**src/rtl/uart_cmd_pkg.sv**
```systemverilog
// Shared types and ASCII constants for the UART command responder.
package uart_cmd_pkg;

    typedef enum logic [2:0] {
        ST_IDLE,
        ST_WAIT,
        ST_DECODE,
        ST_TX,
        ST_TXGAP
    } state_t;

    typedef enum logic [1:0] {
        CMD_NONE,
        CMD_READ,
        CMD_WRITE
    } cmd_t;

    localparam int unsigned REPLY_LEN = 4;
    localparam int unsigned CNT_W     = 3;
    localparam int unsigned ACC_W     = 16;

    localparam logic [7:0] ASCII_CR = 8'h0D;
    localparam logic [7:0] ASCII_LF = 8'h0A;
    localparam logic [7:0] ASCII_R  = 8'h52;
    localparam logic [7:0] ASCII_LR = 8'h72;
    localparam logic [7:0] ASCII_W  = 8'h57;
    localparam logic [7:0] ASCII_LW = 8'h77;
    localparam logic [7:0] ASCII_O  = 8'h4F;
    localparam logic [7:0] ASCII_K  = 8'h4B;
    localparam logic [7:0] ASCII_E  = 8'h45;

    // Line parse state carried between received bytes
    typedef struct packed {
        logic             active;
        cmd_t             cmd;
        logic [CNT_W-1:0] digit_cnt;
        logic [ACC_W-1:0] acc;
        logic             err;
    } parse_t;

    function automatic logic is_term(input logic [7:0] b);
        return (b == ASCII_CR) || (b == ASCII_LF);
    endfunction

endpackage

```
**src/rtl/hex_ascii.sv**
```systemverilog
// Combinational nibble-to-ASCII encode and ASCII-to-nibble decode.
module hex_ascii (
    input  logic [3:0] nibble,
    input  logic [7:0] ascii,
    output logic [7:0] ascii_c,
    output logic [3:0] nibble_c,
    output logic       valid_c
);

    // Encode a nibble as an uppercase hex character
    always_comb begin
        ascii_c = (nibble < 4'd10) ? (8'h30 + {4'h0, nibble}) : (8'h37 + {4'h0, nibble});
    end

    // Decode 0-9, A-F, a-f; anything else is flagged invalid
    always_comb begin
        nibble_c = 4'h0;
        valid_c  = 1'b0;
        if (ascii >= 8'h30 && ascii <= 8'h39) begin
            nibble_c = ascii[3:0];
            valid_c  = 1'b1;
        end else if ((ascii >= 8'h41 && ascii <= 8'h46) || (ascii >= 8'h61 && ascii <= 8'h66)) begin
            nibble_c = ascii[3:0] + 4'd9;
            valid_c  = 1'b1;
        end
    end

endmodule

```
**src/rtl/uart_cmd_responder.sv**
```systemverilog
// ASCII read/write command responder between the UART FIFOs and a register bank.
module uart_cmd_responder
    import uart_cmd_pkg::*;
#(
    parameter int unsigned NUM_REGS  = 16,
    parameter logic [7:0]  REG_RESET = 8'h00
) (
    input  logic                  clk,
    input  logic                  reset_n,
    input  logic                  rx_fifo_empty,
    input  logic [7:0]            rx_fifo_data_out,
    output logic                  rx_fifo_read_en,
    input  logic                  uart_tx_fifo_ready,
    output logic                  start_uart_tx,
    output logic [7:0]            uart_tx_data,
    output logic [8*NUM_REGS-1:0] regs_flat,
    output logic                  reg_wr_pulse,
    output logic [7:0]            reg_wr_addr,
    output logic                  busy
);

    localparam int unsigned AW         = (NUM_REGS > 1) ? $clog2(NUM_REGS) : 1;
    localparam logic [8:0]  NUM_REGS_9 = 9'(NUM_REGS);

    state_t     state;
    parse_t     ps;
    parse_t     ps_nxt;
    logic [7:0] regs_q [NUM_REGS];
    logic [7:0] reply_buf [REPLY_LEN];
    logic       reply_hex;
    logic [1:0] tx_idx;

    logic       digit_valid;
    logic [3:0] digit_val;
    logic [7:0] hex_char;
    logic [3:0] tx_nib;
    logic [7:0] tx_byte;
    logic [7:0] exec_addr;
    logic       addr_ok;
    logic       count_ok;
    logic       line_err;
    logic [7:0] rd_val;

    // Single converter: decodes the incoming byte, encodes the outgoing reply nibble
    hex_ascii u_hex (
        .nibble   (tx_nib),
        .ascii    (rx_fifo_data_out),
        .ascii_c  (hex_char),
        .nibble_c (digit_val),
        .valid_c  (digit_valid)
    );

    // Flatten the register bank onto the output bus
    for (genvar gi = 0; gi < NUM_REGS; gi++) begin : g_flat
        assign regs_flat[8*gi +: 8] = regs_q[gi];
    end

    // Command execution terms evaluated when a terminator arrives
    always_comb begin
        exec_addr = (ps.cmd == CMD_WRITE) ? ps.acc[15:8] : ps.acc[7:0];
        addr_ok   = ({1'b0, exec_addr} < NUM_REGS_9);
        count_ok  = ((ps.cmd == CMD_READ)  && (ps.digit_cnt == 3'd2)) ||
                    ((ps.cmd == CMD_WRITE) && (ps.digit_cnt == 3'd4));
        line_err  = ps.err || !count_ok || !addr_ok;
        rd_val    = addr_ok ? regs_q[AW'(exec_addr)] : 8'h00;
        tx_nib    = reply_buf[tx_idx][3:0];
        tx_byte   = (reply_hex && !tx_idx[1]) ? hex_char : reply_buf[tx_idx];
    end

    // Parse-state update for a non-terminator byte
    always_comb begin
        ps_nxt = ps;
        if (!ps.active) begin
            ps_nxt.active = 1'b1;
            if (rx_fifo_data_out == ASCII_R || rx_fifo_data_out == ASCII_LR) begin
                ps_nxt.cmd = CMD_READ;
            end else if (rx_fifo_data_out == ASCII_W || rx_fifo_data_out == ASCII_LW) begin
                ps_nxt.cmd = CMD_WRITE;
            end else begin
                ps_nxt.err = 1'b1;
            end
        end else if (!ps.err) begin
            if (digit_valid) begin
                ps_nxt.acc       = {ps.acc[11:0], digit_val};
                ps_nxt.digit_cnt = (ps.digit_cnt == 3'd7) ? 3'd7 : ps.digit_cnt + 3'd1;
            end else begin
                ps_nxt.err = 1'b1;
            end
        end
    end

    // Main FSM: pop, decode, execute, and stream the reply
    always_ff @(posedge clk or negedge reset_n) begin
        if (!reset_n) begin
            state           <= ST_IDLE;
            ps              <= '0;
            reply_hex       <= 1'b0;
            tx_idx          <= 2'd0;
            rx_fifo_read_en <= 1'b0;
            start_uart_tx   <= 1'b0;
            uart_tx_data    <= 8'h00;
            reg_wr_pulse    <= 1'b0;
            reg_wr_addr     <= 8'h00;
            busy            <= 1'b0;
            for (int unsigned i = 0; i < REPLY_LEN; i++) reply_buf[i] <= 8'h00;
            for (int unsigned i = 0; i < NUM_REGS; i++)  regs_q[i]    <= REG_RESET;
        end else begin
            rx_fifo_read_en <= 1'b0;
            start_uart_tx   <= 1'b0;
            reg_wr_pulse    <= 1'b0;
            case (state)
                ST_IDLE: begin
                    if (!rx_fifo_empty) begin
                        rx_fifo_read_en <= 1'b1;
                        state           <= ST_WAIT;
                        busy            <= 1'b1;
                    end
                end
                ST_WAIT: begin
                    state <= ST_DECODE;
                end
                ST_DECODE: begin
                    if (!is_term(rx_fifo_data_out)) begin
                        ps    <= ps_nxt;
                        state <= ST_IDLE;
                        busy  <= 1'b0;
                    end else if (!ps.active) begin
                        state <= ST_IDLE;
                        busy  <= 1'b0;
                    end else begin
                        reply_buf[2] <= ASCII_CR;
                        reply_buf[3] <= ASCII_LF;
                        tx_idx       <= 2'd0;
                        state        <= ST_TX;
                        if (line_err) begin
                            reply_buf[0] <= ASCII_E;
                            reply_buf[1] <= ASCII_R;
                            reply_hex    <= 1'b0;
                        end else if (ps.cmd == CMD_WRITE) begin
                            regs_q[AW'(exec_addr)] <= ps.acc[7:0];
                            reg_wr_pulse           <= 1'b1;
                            reg_wr_addr            <= exec_addr;
                            reply_buf[0]           <= ASCII_O;
                            reply_buf[1]           <= ASCII_K;
                            reply_hex              <= 1'b0;
                        end else begin
                            reply_buf[0] <= {4'h0, rd_val[7:4]};
                            reply_buf[1] <= {4'h0, rd_val[3:0]};
                            reply_hex    <= 1'b1;
                        end
                    end
                end
                ST_TX: begin
                    if (uart_tx_fifo_ready) begin
                        start_uart_tx <= 1'b1;
                        uart_tx_data  <= tx_byte;
                        if (tx_idx == 2'd3) begin
                            ps    <= '0;
                            state <= ST_IDLE;
                            busy  <= 1'b0;
                        end else begin
                            tx_idx <= tx_idx + 2'd1;
                            state  <= ST_TXGAP;
                        end
                    end
                end
                ST_TXGAP: begin
                    state <= ST_TX;
                end
                default: begin
                    state <= ST_IDLE;
                    busy  <= 1'b0;
                end
            endcase
        end
    end

endmodule

```
**config.mk**
```make
export PLATFORM = asap7
export DESIGN_NAME = uart_cmd_responder
export DESIGN_NICKNAME = d
export VERILOG_FILES = /design/src/rtl/uart_cmd_pkg.sv /design/src/rtl/hex_ascii.sv /design/src/rtl/uart_cmd_responder.sv
export SDC_FILE = /design/constraint.sdc
export NUM_CORES = 1
export LEC_CHECK = 0
export BUFFER_PORTS_ARGS = -buffer_cell BUFx4_ASAP7_75t_R
export CAP_MARGIN = 20
export CORE_ASPECT_RATIO = 1.4
export CORE_MARGIN = 1
export CORE_UTILIZATION = 45
export CORNER = TC
export DETAILED_ROUTE_END_ITERATION = 6
export MAX_ROUTING_LAYER = M5
export PLACE_DENSITY = 0.66
export SLEW_MARGIN = 0
export SYNTH_ARGS = -nofsm -noshare
export SYNTH_HDL_FRONTEND = slang
export SYNTH_SLANG_ARGS = --single-unit
```
**constraint.sdc**
```tcl
# times in ps, capacitances in fF
create_clock -name clk -period 560 [get_ports clk]
set_input_delay 84 -clock clk [delete_from_list [all_inputs] [get_ports clk]]
set_output_delay 84 -clock clk [all_outputs]
set_load 5 [all_outputs]
```
; ---- After elaboration in Yosys (flattened, before gate mapping)
; Index checks and enable logic that the tools add are counted.
[op_classes]
n_eq_ne = 30
add_sub_neg = 5
bitwise_logic = 4
reduce_logical = 30
order_cmp = 11
n_mux = 62
[op_table]
columns = operator, n
row1 = $bwmux 128, 1
row2 = $mux 8, 9
row3 = $mux 23, 3
row4 = $pmux 23 s2, 1
row5 = $mux 19, 2
row6 = $bmux 8 s4, 1
row7 = $demux 8 s4, 1
row8 = $eq 8x7->1 const B, 4
row9 = $mux 15, 2
row10 = $mux 1, 22
row11 = $mux 20, 1
row12 = $ne 2x2->1 const B, 10
row13 = $mux 2, 9
row14 = $bmux 8 s2, 1
row15 = $eq 8x4->1 const B, 2
row16 = $ge 8x7->1 const B, 2
row17 = $le 8x7->1 const B, 2
row18 = $pmux 3 s5, 1
row19 = $reduce_and 5->1, 3
row20 = $add 6x4->7 const A, 2
row21 = $mux 3, 4
row22 = $ne 3x3->1 const B, 4
row23 = $reduce_and 6->1, 2
row24 = $eq 3x2->1 const B, 3
row25 = other kinds (30), 50
[totals]
word_cells = 176
in_bits = 12
register_bits = 195
out_inout_bits = 148

; ---- Logic depth before layout (Yosys ltp)
; Gate-level depths: netlist of run 1.
[logic_depth]
word_depth = 10
mapped_depth = 11
depth_no_buf = 7

; ---- By module
; A second synthesis of run 1 with hierarchy kept.
[hier_totals]
hier_cells = 1151
area_unflattened_um2 = 154.519
[by_module_without_submodules]
columns = mod, cells_each, area_each_um2, n_inst, seq_area_each_um2
row1 = uart_cmd_responder, 1113, 151.311, 1, 71.267
row2 = hex_ascii, 38, 3.208, 1, 0.000

; ---- Least setup slack after synthesis of run 1
; Ideal clock, no wire load.
[synth_timing]
path_type = input to register
start = in rx_fifo_data_out[0]
end = reg regs_q, in the netlist regs_flat[39]
setup_slack_ps = 187.4
path_stages = 10
path_buffers = 3
t_arrival_ps = 346.9
required_ps = 534.3
setup_time_ps = 25.7
path_cell_list = BUFx3 -> INVx1 -> AND3x1 -> OA21x2 -> NAND2x1 -> BUFx3 -> OR4x1 -> BUFx3 -> AND2x2 -> AOI21x1
[synth_between]
elab_chain_len = 3
elab_cells_between_ends = 4
classes_between = eq/ne: 2 / reduce/logical: 2
[synth_rtl]
columns = item, line_no
row1 = start: declaration, uart_cmd_responder.sv:11  ; input logic [7:0] rx_fifo_data_out,
row2 = $eq 8x4->1, uart_cmd_pkg.sv:42  ; return (b == ASCII_CR) || (b == ASCII_LF);
row3 = $logic_or 1x1->1 *, uart_cmd_pkg.sv:42
row4 = $reduce_and 5->1 (no source line) *, --
row5 = end signal: indexed assignment, uart_cmd_responder.sv:140  ; regs_q[AW'(exec_addr)] <= ps.acc[7:0];
row6 = end: declaration, uart_cmd_responder.sv:28  ; logic [7:0] regs_q [NUM_REGS];
; Every way passes the cells marked *; elsewhere a longest branch is shown, timed or not.
; A chain may end at the register's enable or synchronous reset.

; ---- Worst setup path after layout of run 1
[layout_timing]
start = reg ps[20] (netlist bit)
end = reg regs_q, in the netlist regs_flat[119]
[layout_between]
elab_chain_len = 8
elab_cells_between_ends = 20
classes_between = order compare: 3 / eq/ne: 2 / mux: 4 / bitwise: 2 / reduce/logical: 9
[layout_rtl]
columns = item, line_no
row1 = start: declaration, uart_cmd_responder.sv:26  ; parse_t ps;
row2 = start signal: assignment, uart_cmd_responder.sv:124  ; ps <= ps_nxt;
row3 = $eq 2x2->1 / $eq 2x1->1 (equally long branches), --
row4 = "$mux 8, or another cell as far along", uart_cmd_responder.sv:60  ; exec_addr = (ps.cmd == CMD_WRITE) ? ps.acc[15:8] : ps.acc[7:0];
row5 = $not 4->5 (implied by the code) / $logic_or 1x1->1 (equally long branches), "uart_cmd_responder.sv:140, uart_cmd_responder.sv:62"
row6 = "$ge 5x5->1 (implied by the code), or another cell as far along", uart_cmd_responder.sv:140
row7 = $logic_and 1x1->1 (implied by the code) / $logic_or 1x1->1 (equally long branches), "uart_cmd_responder.sv:140, uart_cmd_responder.sv:64"
row8 = $mux 8 (implied by the code) / $logic_or 1x1->1 (equally long branches), "uart_cmd_responder.sv:140, uart_cmd_responder.sv:64"
row9 = $demux 8 s4 / $not 1->1 (equally long branches), --
row10 = $bwmux 128 / $reduce_and 5->1 (equally long branches), --
; Several ways; a longest one is shown, not always the timed one.

==> impl_metrics.py, run 1 <==
metrics = {
    "routing": {
        "wl_m4_um": 409,
        "m2Wirelength_um": 1560,
        "antenna_left": 0,
        "route.detailed.drc": 0,
        "avgRoutedWirePerCell_um": 2.73,
        "routed_wl_um": 4540,
        "first_pass_iters": 4,
        "dr_total_vias": 12800,
        "via_per_inst": 7.72,
        "wl_m3_um": 2450,
        "initialDrtViolationCount": 347,
    },
    "cells_and_area": {
        "area_growth_pct": 19.2,
        "final_util_pct": 54.4,
        "drive_above_1_share_pct": 31.5,
        "num_antenna_cells": 0,
        "nets": 1499,
    },
    "clock_tree": {
        "cts_buffers": 17,
        "hold_buffers": 0,
        "clk_latency_ps": 82,
        "clock_sinks": 187,
        "htreeDepth": 4,
        "clock_path_buffers": 2,
        "postCtsResizedCells": 0,
        "cts_tree": "done",
        "root_buffer": "BUFx8",
        "clkSlewWorstSetupHoldPaths_ps": 14,
        "cts_setup_buffers": 0,
    },
    "yosys": {
        "ys_ff_latch": 187,
        "synth.cell_area_um2": 161,
        "netlist_instances": 1196,
        "ys_top_cells_by_area": "DFFASRHQNx1 44%, OA21x2 6.8%, AOI21x1 5.3%",
        "synth_ff_type": "DFFASRHQNx1",
        "synth_area_per_cell_um2": 0.134,
        "yosysUniqueCellTypes": 39,
        "synth.top_cell.area_share_pct": 44.1,
        "yosysMostFrequentCell": "DFFASRHQNx1",
        "synth_seq_area_share_pct": 44.1,
        "async_flop_share_pct": 100,
        "ys_top_cells_by_count": "187 x DFFASRHQNx1, 181 x INVx1, 107 x OA21x2",
        "ys_warn_count": 1,
        "yosys.area.top_type": "DFFASRHQNx1",
    },
    "global_routing": {
        "grt_usage_pct": 16.2,
        "grt_max_degree": 98,
        "grt-ovfl-total": 0,
        "grt_pass1_wl_um": 6680,
        "grt_pass1_vias": 11300,
    },
    "hold_path": {
        "hp-class": "primary input to asynchronous set/reset pin",
    },
    "run": {
        "drv_cap": 0,
    },
    "floorplan": {
        "io_pins": 160,
        "dieArea_um2": 438,
        "core-area_um2": 353,
        "placementRows": 82,
        "die_height_um": 24.4,
        "die_w_um": 18.0,
        "start_util_pct": 45.6,
    },
    "critical_path": {
        "path_cells": "BUFx3 -> AO21x2 -> BUFx3 -> AND2x2 -> NAND2x1 -> OR4x1 -> AND2x2 -> AOI21x1",
        "crit_required_ps": 618,
        "startpoint": "ps[20]",
        "cp-start-kind": "flip-flop",
        "path_class": "flip-flop to flip-flop",
        "cpMaxStageDelayCell": "DFFASRHQNx1",
        "crit_path_max_incr_delay_ps": 86,
        "r2r_start": "ps[20]",
        "endpoint_kind": "flip-flop",
        "crit_fanout": 56,
        "worstPathArrival_ps": 552,
    },
    "pwr": {
        "p_leak_uw": 0.186,
        "switching_share_pct": 39.5,
        "intPower_uw": 775,
        "power_uw": 1280,
        "netSwitchingPower_uw": 506,
        "powerDensity_nw_per_um2": 6680,
        "pwr-share-clk_pct": 32.5,
        "share_comb_of_total_power_pct": 34.3,
        "p_seq_share_pct": 33.2,
        "vdd_ir_drop_max_mv": 4.36,
    },
    "sta": {
        "skew_ps": 6.18,
        "holdWs_ps": 18.3,
        "rsz0062_at_grt": "no",
        "setup_tns_ps": 0,
        "maxSlewHeadroom_pct": 17.7,
        "max_freq_mhz": 2020,
        "fin_crit_sh_pct": 88.3,
        "setup_viol": 0,
        "slew_viol_final": 0,
        "fin_crit_ps": 494,
        "final_hold_viol_count": 0,
        "max_slew.worst_pin.slew_ps": 263,
        "fin_ws_ps": 65.7,
    },
    "placement": {
        "place_ws_ps": 72.6,
        "numPortBuffers": 158,
        "hpwl_um": 3270,
        "place.gp.congestion": 0.646,
    },
    "run_status": {
        "status": "finished clean",
    },
}
## worst paths after layout
check | to | slack (ps) | cells after the start
setup / recovery | regs_flat[119] | 66 | 8
hold / removal | ps[17] | 18 | 1
setup reg to reg | regs_flat[119] | 66 | 8
hold reg to reg | ps[16] | 56 | 1
max in group asynchronous | regs_flat[26] | 360 | 2
min in group clk | state[0] | 49 | 3
## cells by family (layout without fill, tap and decap cells)
family | after synthesis | count (layout) | synth area share [%]
AOI/OAI and AO/OA | 349 | 349 | 24.0
xor gates and xnor gates | 2 | 2 | 0.199
DFF | 187 | 187 | 44.1
and+or+nand+nor | 381 | 381 | 22.1
other | 2 | 188 | 0.0544
buffers and inverters | 275 | 392 | 9.63
## area by class of cell
class / count / area [um2]
Fill cell: 2022 / 161
Multi-Input combinational cell: 732 / 74.4
Sequential cell: 187 / 70.9
Timing Repair Buffer: 178 / 18.1
Tie cell: 188 / 8.22
Inverter: 183 / 8.03
Clock buffer: 22 / 6.17
Tap cell: 164 / 4.78
Clock inverter: 9 / 1.17
## state kept, by name (all words and copies together) (netlist names)
register         cells
uart_tx_data         7
reply_buf           11
busy                 1
reg_wr_pulse         1
tx_idx               2
regs_flat          128
ps                  23
start_uart_tx        1
state                3
reg_wr_addr          8
reply_hex            1
rx_fifo_read_en      1
## cell usage in the layout, fill, tap and decap left out, types with 5 or more instances in the layout
cell type,n
NAND2x1,87
AOI21x1,73
AND2x2,79
OA21x2,107
OR3x1,43
DFFASRHQNx1,187
BUFx4,157
NOR2x1,21
AO21x1,57
TIEHIx1,187
OAI21x1,21
OA211x2,59
OR5x1,11
BUFx16f,16
INVx1,181
OR4x1,44
AND3x1,52
INVx6,5
OAI22x1,5
AO221x1,5
OA22x2,5
BUFx3,17
AND4x1,30
AOI211x1,9
## layer usage
metal | vias up | part of all wire (%) | global-route usage, %
M7 | - | 0 | -
M3 | 922 | 54 | 27.4
M1 | 4457 | - | -
M4 | 123 | 9.0 | 2.32
M6 | 0 | 0 | -
M5 | 0 | 2.8 | 2.99
M2 | 7339 | 34 | 27.4
## worst max-delay path, delay by kind of cell (launching register included)
family / cells / cell delay [ps]
flops: 1 / 86
buf+inv: 2 / 117
simple gates: 4 / 211
compound gates: 2 / 46
## through the flow
stage	cells	instance area, um2
global route	1663	192
finish	1663	192
detailed placement	1632	184
floorplan	1382	169
CTS	1663	192
global placement	1632	184
## power groups by stage
| stage | Sequential, uW | Clock (uW) | Combinational [uW] |
|---|---|---|---|
| final | 425 | 417 | 439 |
| after global routing | 427 | 430 | 452 |
| after CTS | 424 | 417 | 433 |
| after detailed placement | 431 | 0 | 432 |
| after global placement | 432 | 0 | 429 |
| after floorplan | 407 | 0 | 386 |
Note: power is estimated with default switching activity, not from simulation.
==> run 2, diff against run 1 <==
--- a/config.mk
+++ b/config.mk
@@ -7,13 +7,15 @@
 export LEC_CHECK = 0
 export BUFFER_PORTS_ARGS = -buffer_cell BUFx4_ASAP7_75t_R
 export CAP_MARGIN = 20
+export CELL_PAD_IN_SITES_DETAIL_PLACEMENT = 0
+export CELL_PAD_IN_SITES_GLOBAL_PLACEMENT = 2
 export CORE_ASPECT_RATIO = 1.4
 export CORE_MARGIN = 1
-export CORE_UTILIZATION = 45
+export CORE_UTILIZATION = 42
 export CORNER = TC
 export DETAILED_ROUTE_END_ITERATION = 6
 export MAX_ROUTING_LAYER = M5
-export PLACE_DENSITY = 0.66
+export PLACE_DENSITY_LB_ADDON = 0.1
 export SLEW_MARGIN = 0
 export SYNTH_ARGS = -nofsm -noshare
 export SYNTH_HDL_FRONTEND = slang
==> run 2 against run 1 <==
  * Total power fell by 0.63%
  * Register-to-register slack got worse by 6 ps
  * Global-route usage fell by 0.43 points
  * Sequential power barely moved
  * Sequential cell count did not move
  * Wire length rose by 3.6%
  * Critical path depth did not move
  * Non-clock buffer count fell by 1
  * Die area rose by 6.4%
  * Fmax fell by 1.1%
  * Largest power group unchanged
==> impl_metrics.py, run 2 (synthesis gave the netlist of run 1 again) <==
metrics = {
    "routing": {
        "avgRoutedWirePerCell_um": 2.82,
        "first_pass_iters": 4,
        "wl_m3_um": 2470,
        "wl_m4_um": 364,
        "top_layer": "M5",
        "antenna_left": 0,
        "via_per_inst": 7.48,
        "dr_total_vias": 12500,
        "routed_wl_um": 4710,
        "initialDrtViolationCount": 323,
        "route.detailed.drc": 0,
        "m2Wirelength_um": 1780,
    },
    "pwr": {
        "p_leak_uw": 0.186,
        "powerDensity_nw_per_um2": 6620,
        "pwr-share-clk_pct": 32.2,
        "share_comb_of_total_power_pct": 34.4,
        "intPower_uw": 761,
        "switching_share_pct": 40.2,
        "netSwitchingPower_uw": 512,
        "vdd_ir_drop_max_mv": 4.51,
        "p_seq_share_pct": 33.4,
    },
    "critical_path": {
        "endpoint_kind": "flip-flop",
        "path_class": "flip-flop to flip-flop",
        "crit_fanout": 50,
        "r2r_slack_ps": 60,
        "crit_required_ps": 618,
        "cp-start-kind": "flip-flop",
        "worstPathArrival_ps": 559,
    },
    "sta": {
        "fin_crit_ps": 500,
        "final_hold_viol_count": 0,
        "max_slew.worst_pin.slew_ps": 273,
        "max_freq_mhz": 2000,
        "skew_ps": 14.9,
        "setup_viol": 0,
        "fin_crit_sh_pct": 89.3,
        "holdWs_ps": 11.5,
        "maxSlewHeadroom_pct": 14.6,
        "rsz0062_at_grt": "no",
        "setup_tns_ps": 0,
        "slew_viol_final": 0,
    },
    "placement": {
        "numPortBuffers": 158,
        "place.gp.congestion": 0.731,
        "hpwl_um": 3360,
    },
    "floorplan": {
        "die_height_um": 25.2,
        "core-area_um2": 378,
        "dieArea_um2": 466,
        "io_pins": 160,
        "die_w_um": 18.5,
        "placementRows": 85,
        "start_util_pct": 42.5,
    },
    "clock_tree": {
        "cts_setup_buffers": 0,
        "root_buffer": "BUFx8",
        "clkSlewWorstSetupHoldPaths_ps": 16,
        "cts_buffers": 17,
        "clk_latency_ps": 88,
        "clock_sinks": 187,
        "postCtsResizedCells": 0,
        "htreeDepth": 4,
        "clock_path_buffers": 2,
        "hold_buffers": 0,
        "cts_tree": "done",
    },
    "hold_path": {
        "hp-class": "primary input to asynchronous set/reset pin",
    },
    "cells_and_area": {
        "area_growth_pct": 19.6,
        "largest_reg_flops": 128,
        "fill_cells": 2159,
        "final_cell_mix": "187 x DFFASRHQNx1, 187 x TIEHIx1, 181 x INVx1",
        "drive_above_1_share_pct": 31.5,
        "nets": 1498,
        "num_antenna_cells": 0,
    },
    "global_routing": {
        "grt-ovfl-total": 0,
        "grt_max_degree": 91,
        "grt_pass1_wl_um": 6920,
        "grt_usage_pct": 15.7,
        "grt_pass1_vias": 11100,
    },
    "run_status": {
        "status": "finished clean",
    },
    "run": {
        "drv_cap": 0,
    },
}
[run 2: cell types whose count changed in the layout (fill, tap and decap cells not counted)]
cell | before | now
INVx6 | 5 | 1
BUFx10 | 4 | 1
BUFx3 | 17 | 14
BUFx6f | 2 | 5
CKINVDCx5p33 | 0 | 3
INVx3 | 2 | 4
INVx5 | 0 | 2
BUFx2 | 1 | 0
CKINVDCx6p67 | 1 | 0
CKINVDCx8 | 0 | 1
INVx4 | 1 | 2
[run 2: power by group through the flow]
stage                     Combinational, uW  Clock, uW  Sequential [uW]
after floorplan                         386          0              407
after global placement                  434          0              433
after detailed placement                435          0              433
after CTS                               436        412              425
after global routing                    455        425              428
final                                   438        410              425
[run 2: per-stage QoR]
step	std cells	setup WS (ps)	power (uW)	util (%)	area (um2)
finish	1669	60.0	1270	50.9	192
global route	1669	43.9	1310	50.9	192
CTS	1669	69.5	1270	50.9	192
detailed placement	1637	72.0	868	48.8	185
global placement	1637	78.3	867	48.8	185
floorplan	1382	187	793	-	169
[run 2: worst paths after layout]
kind	from	to	cells after the start
worst max-delay path	ps[21]	regs_flat[53]	8
worst min-delay path	reset_n	ps[19]	1
worst max register to register	ps[21]	regs_flat[53]	8
worst min register to register	ps[14]	ps[14]	1
max in group asynchronous	reset_n	regs_flat[63]	2
min in group clk	uart_tx_fifo_ready	state[0]	3
[run 2: worst max-delay path, cell delays in order (launching register included)]
cell and delay (ps):
DFFASRHQNx1 65, INVx2 52, AO21x2 74, NAND2x1 30
BUFx6f 43, OR4x1 52, OR4x1 79, AND2x2 41
AOI21x1 12
[run 2: layer usage]
layer / vias to the layer above / GRT usage, %
M5: 0 / 2.28
M6: 0 / -
M2: 7175 / 27.9
M4: 97 / 2.51
M1: 4456 / -
M7: - / -
M3: 756 / 25.9
[run 2: area by class of cell]
class	instances	area [um2]	area share (%)
inverter	183	8.03	4.18
tap	170	4.96	2.58
sequential	187	70.9	36.9
tie	188	8.22	4.28
multi-input combinational	732	74.4	38.7
clock inverter	13	2.07	1.08
timing repair buffer	177	18.1	9.41
clock buffer	19	5.69	2.96
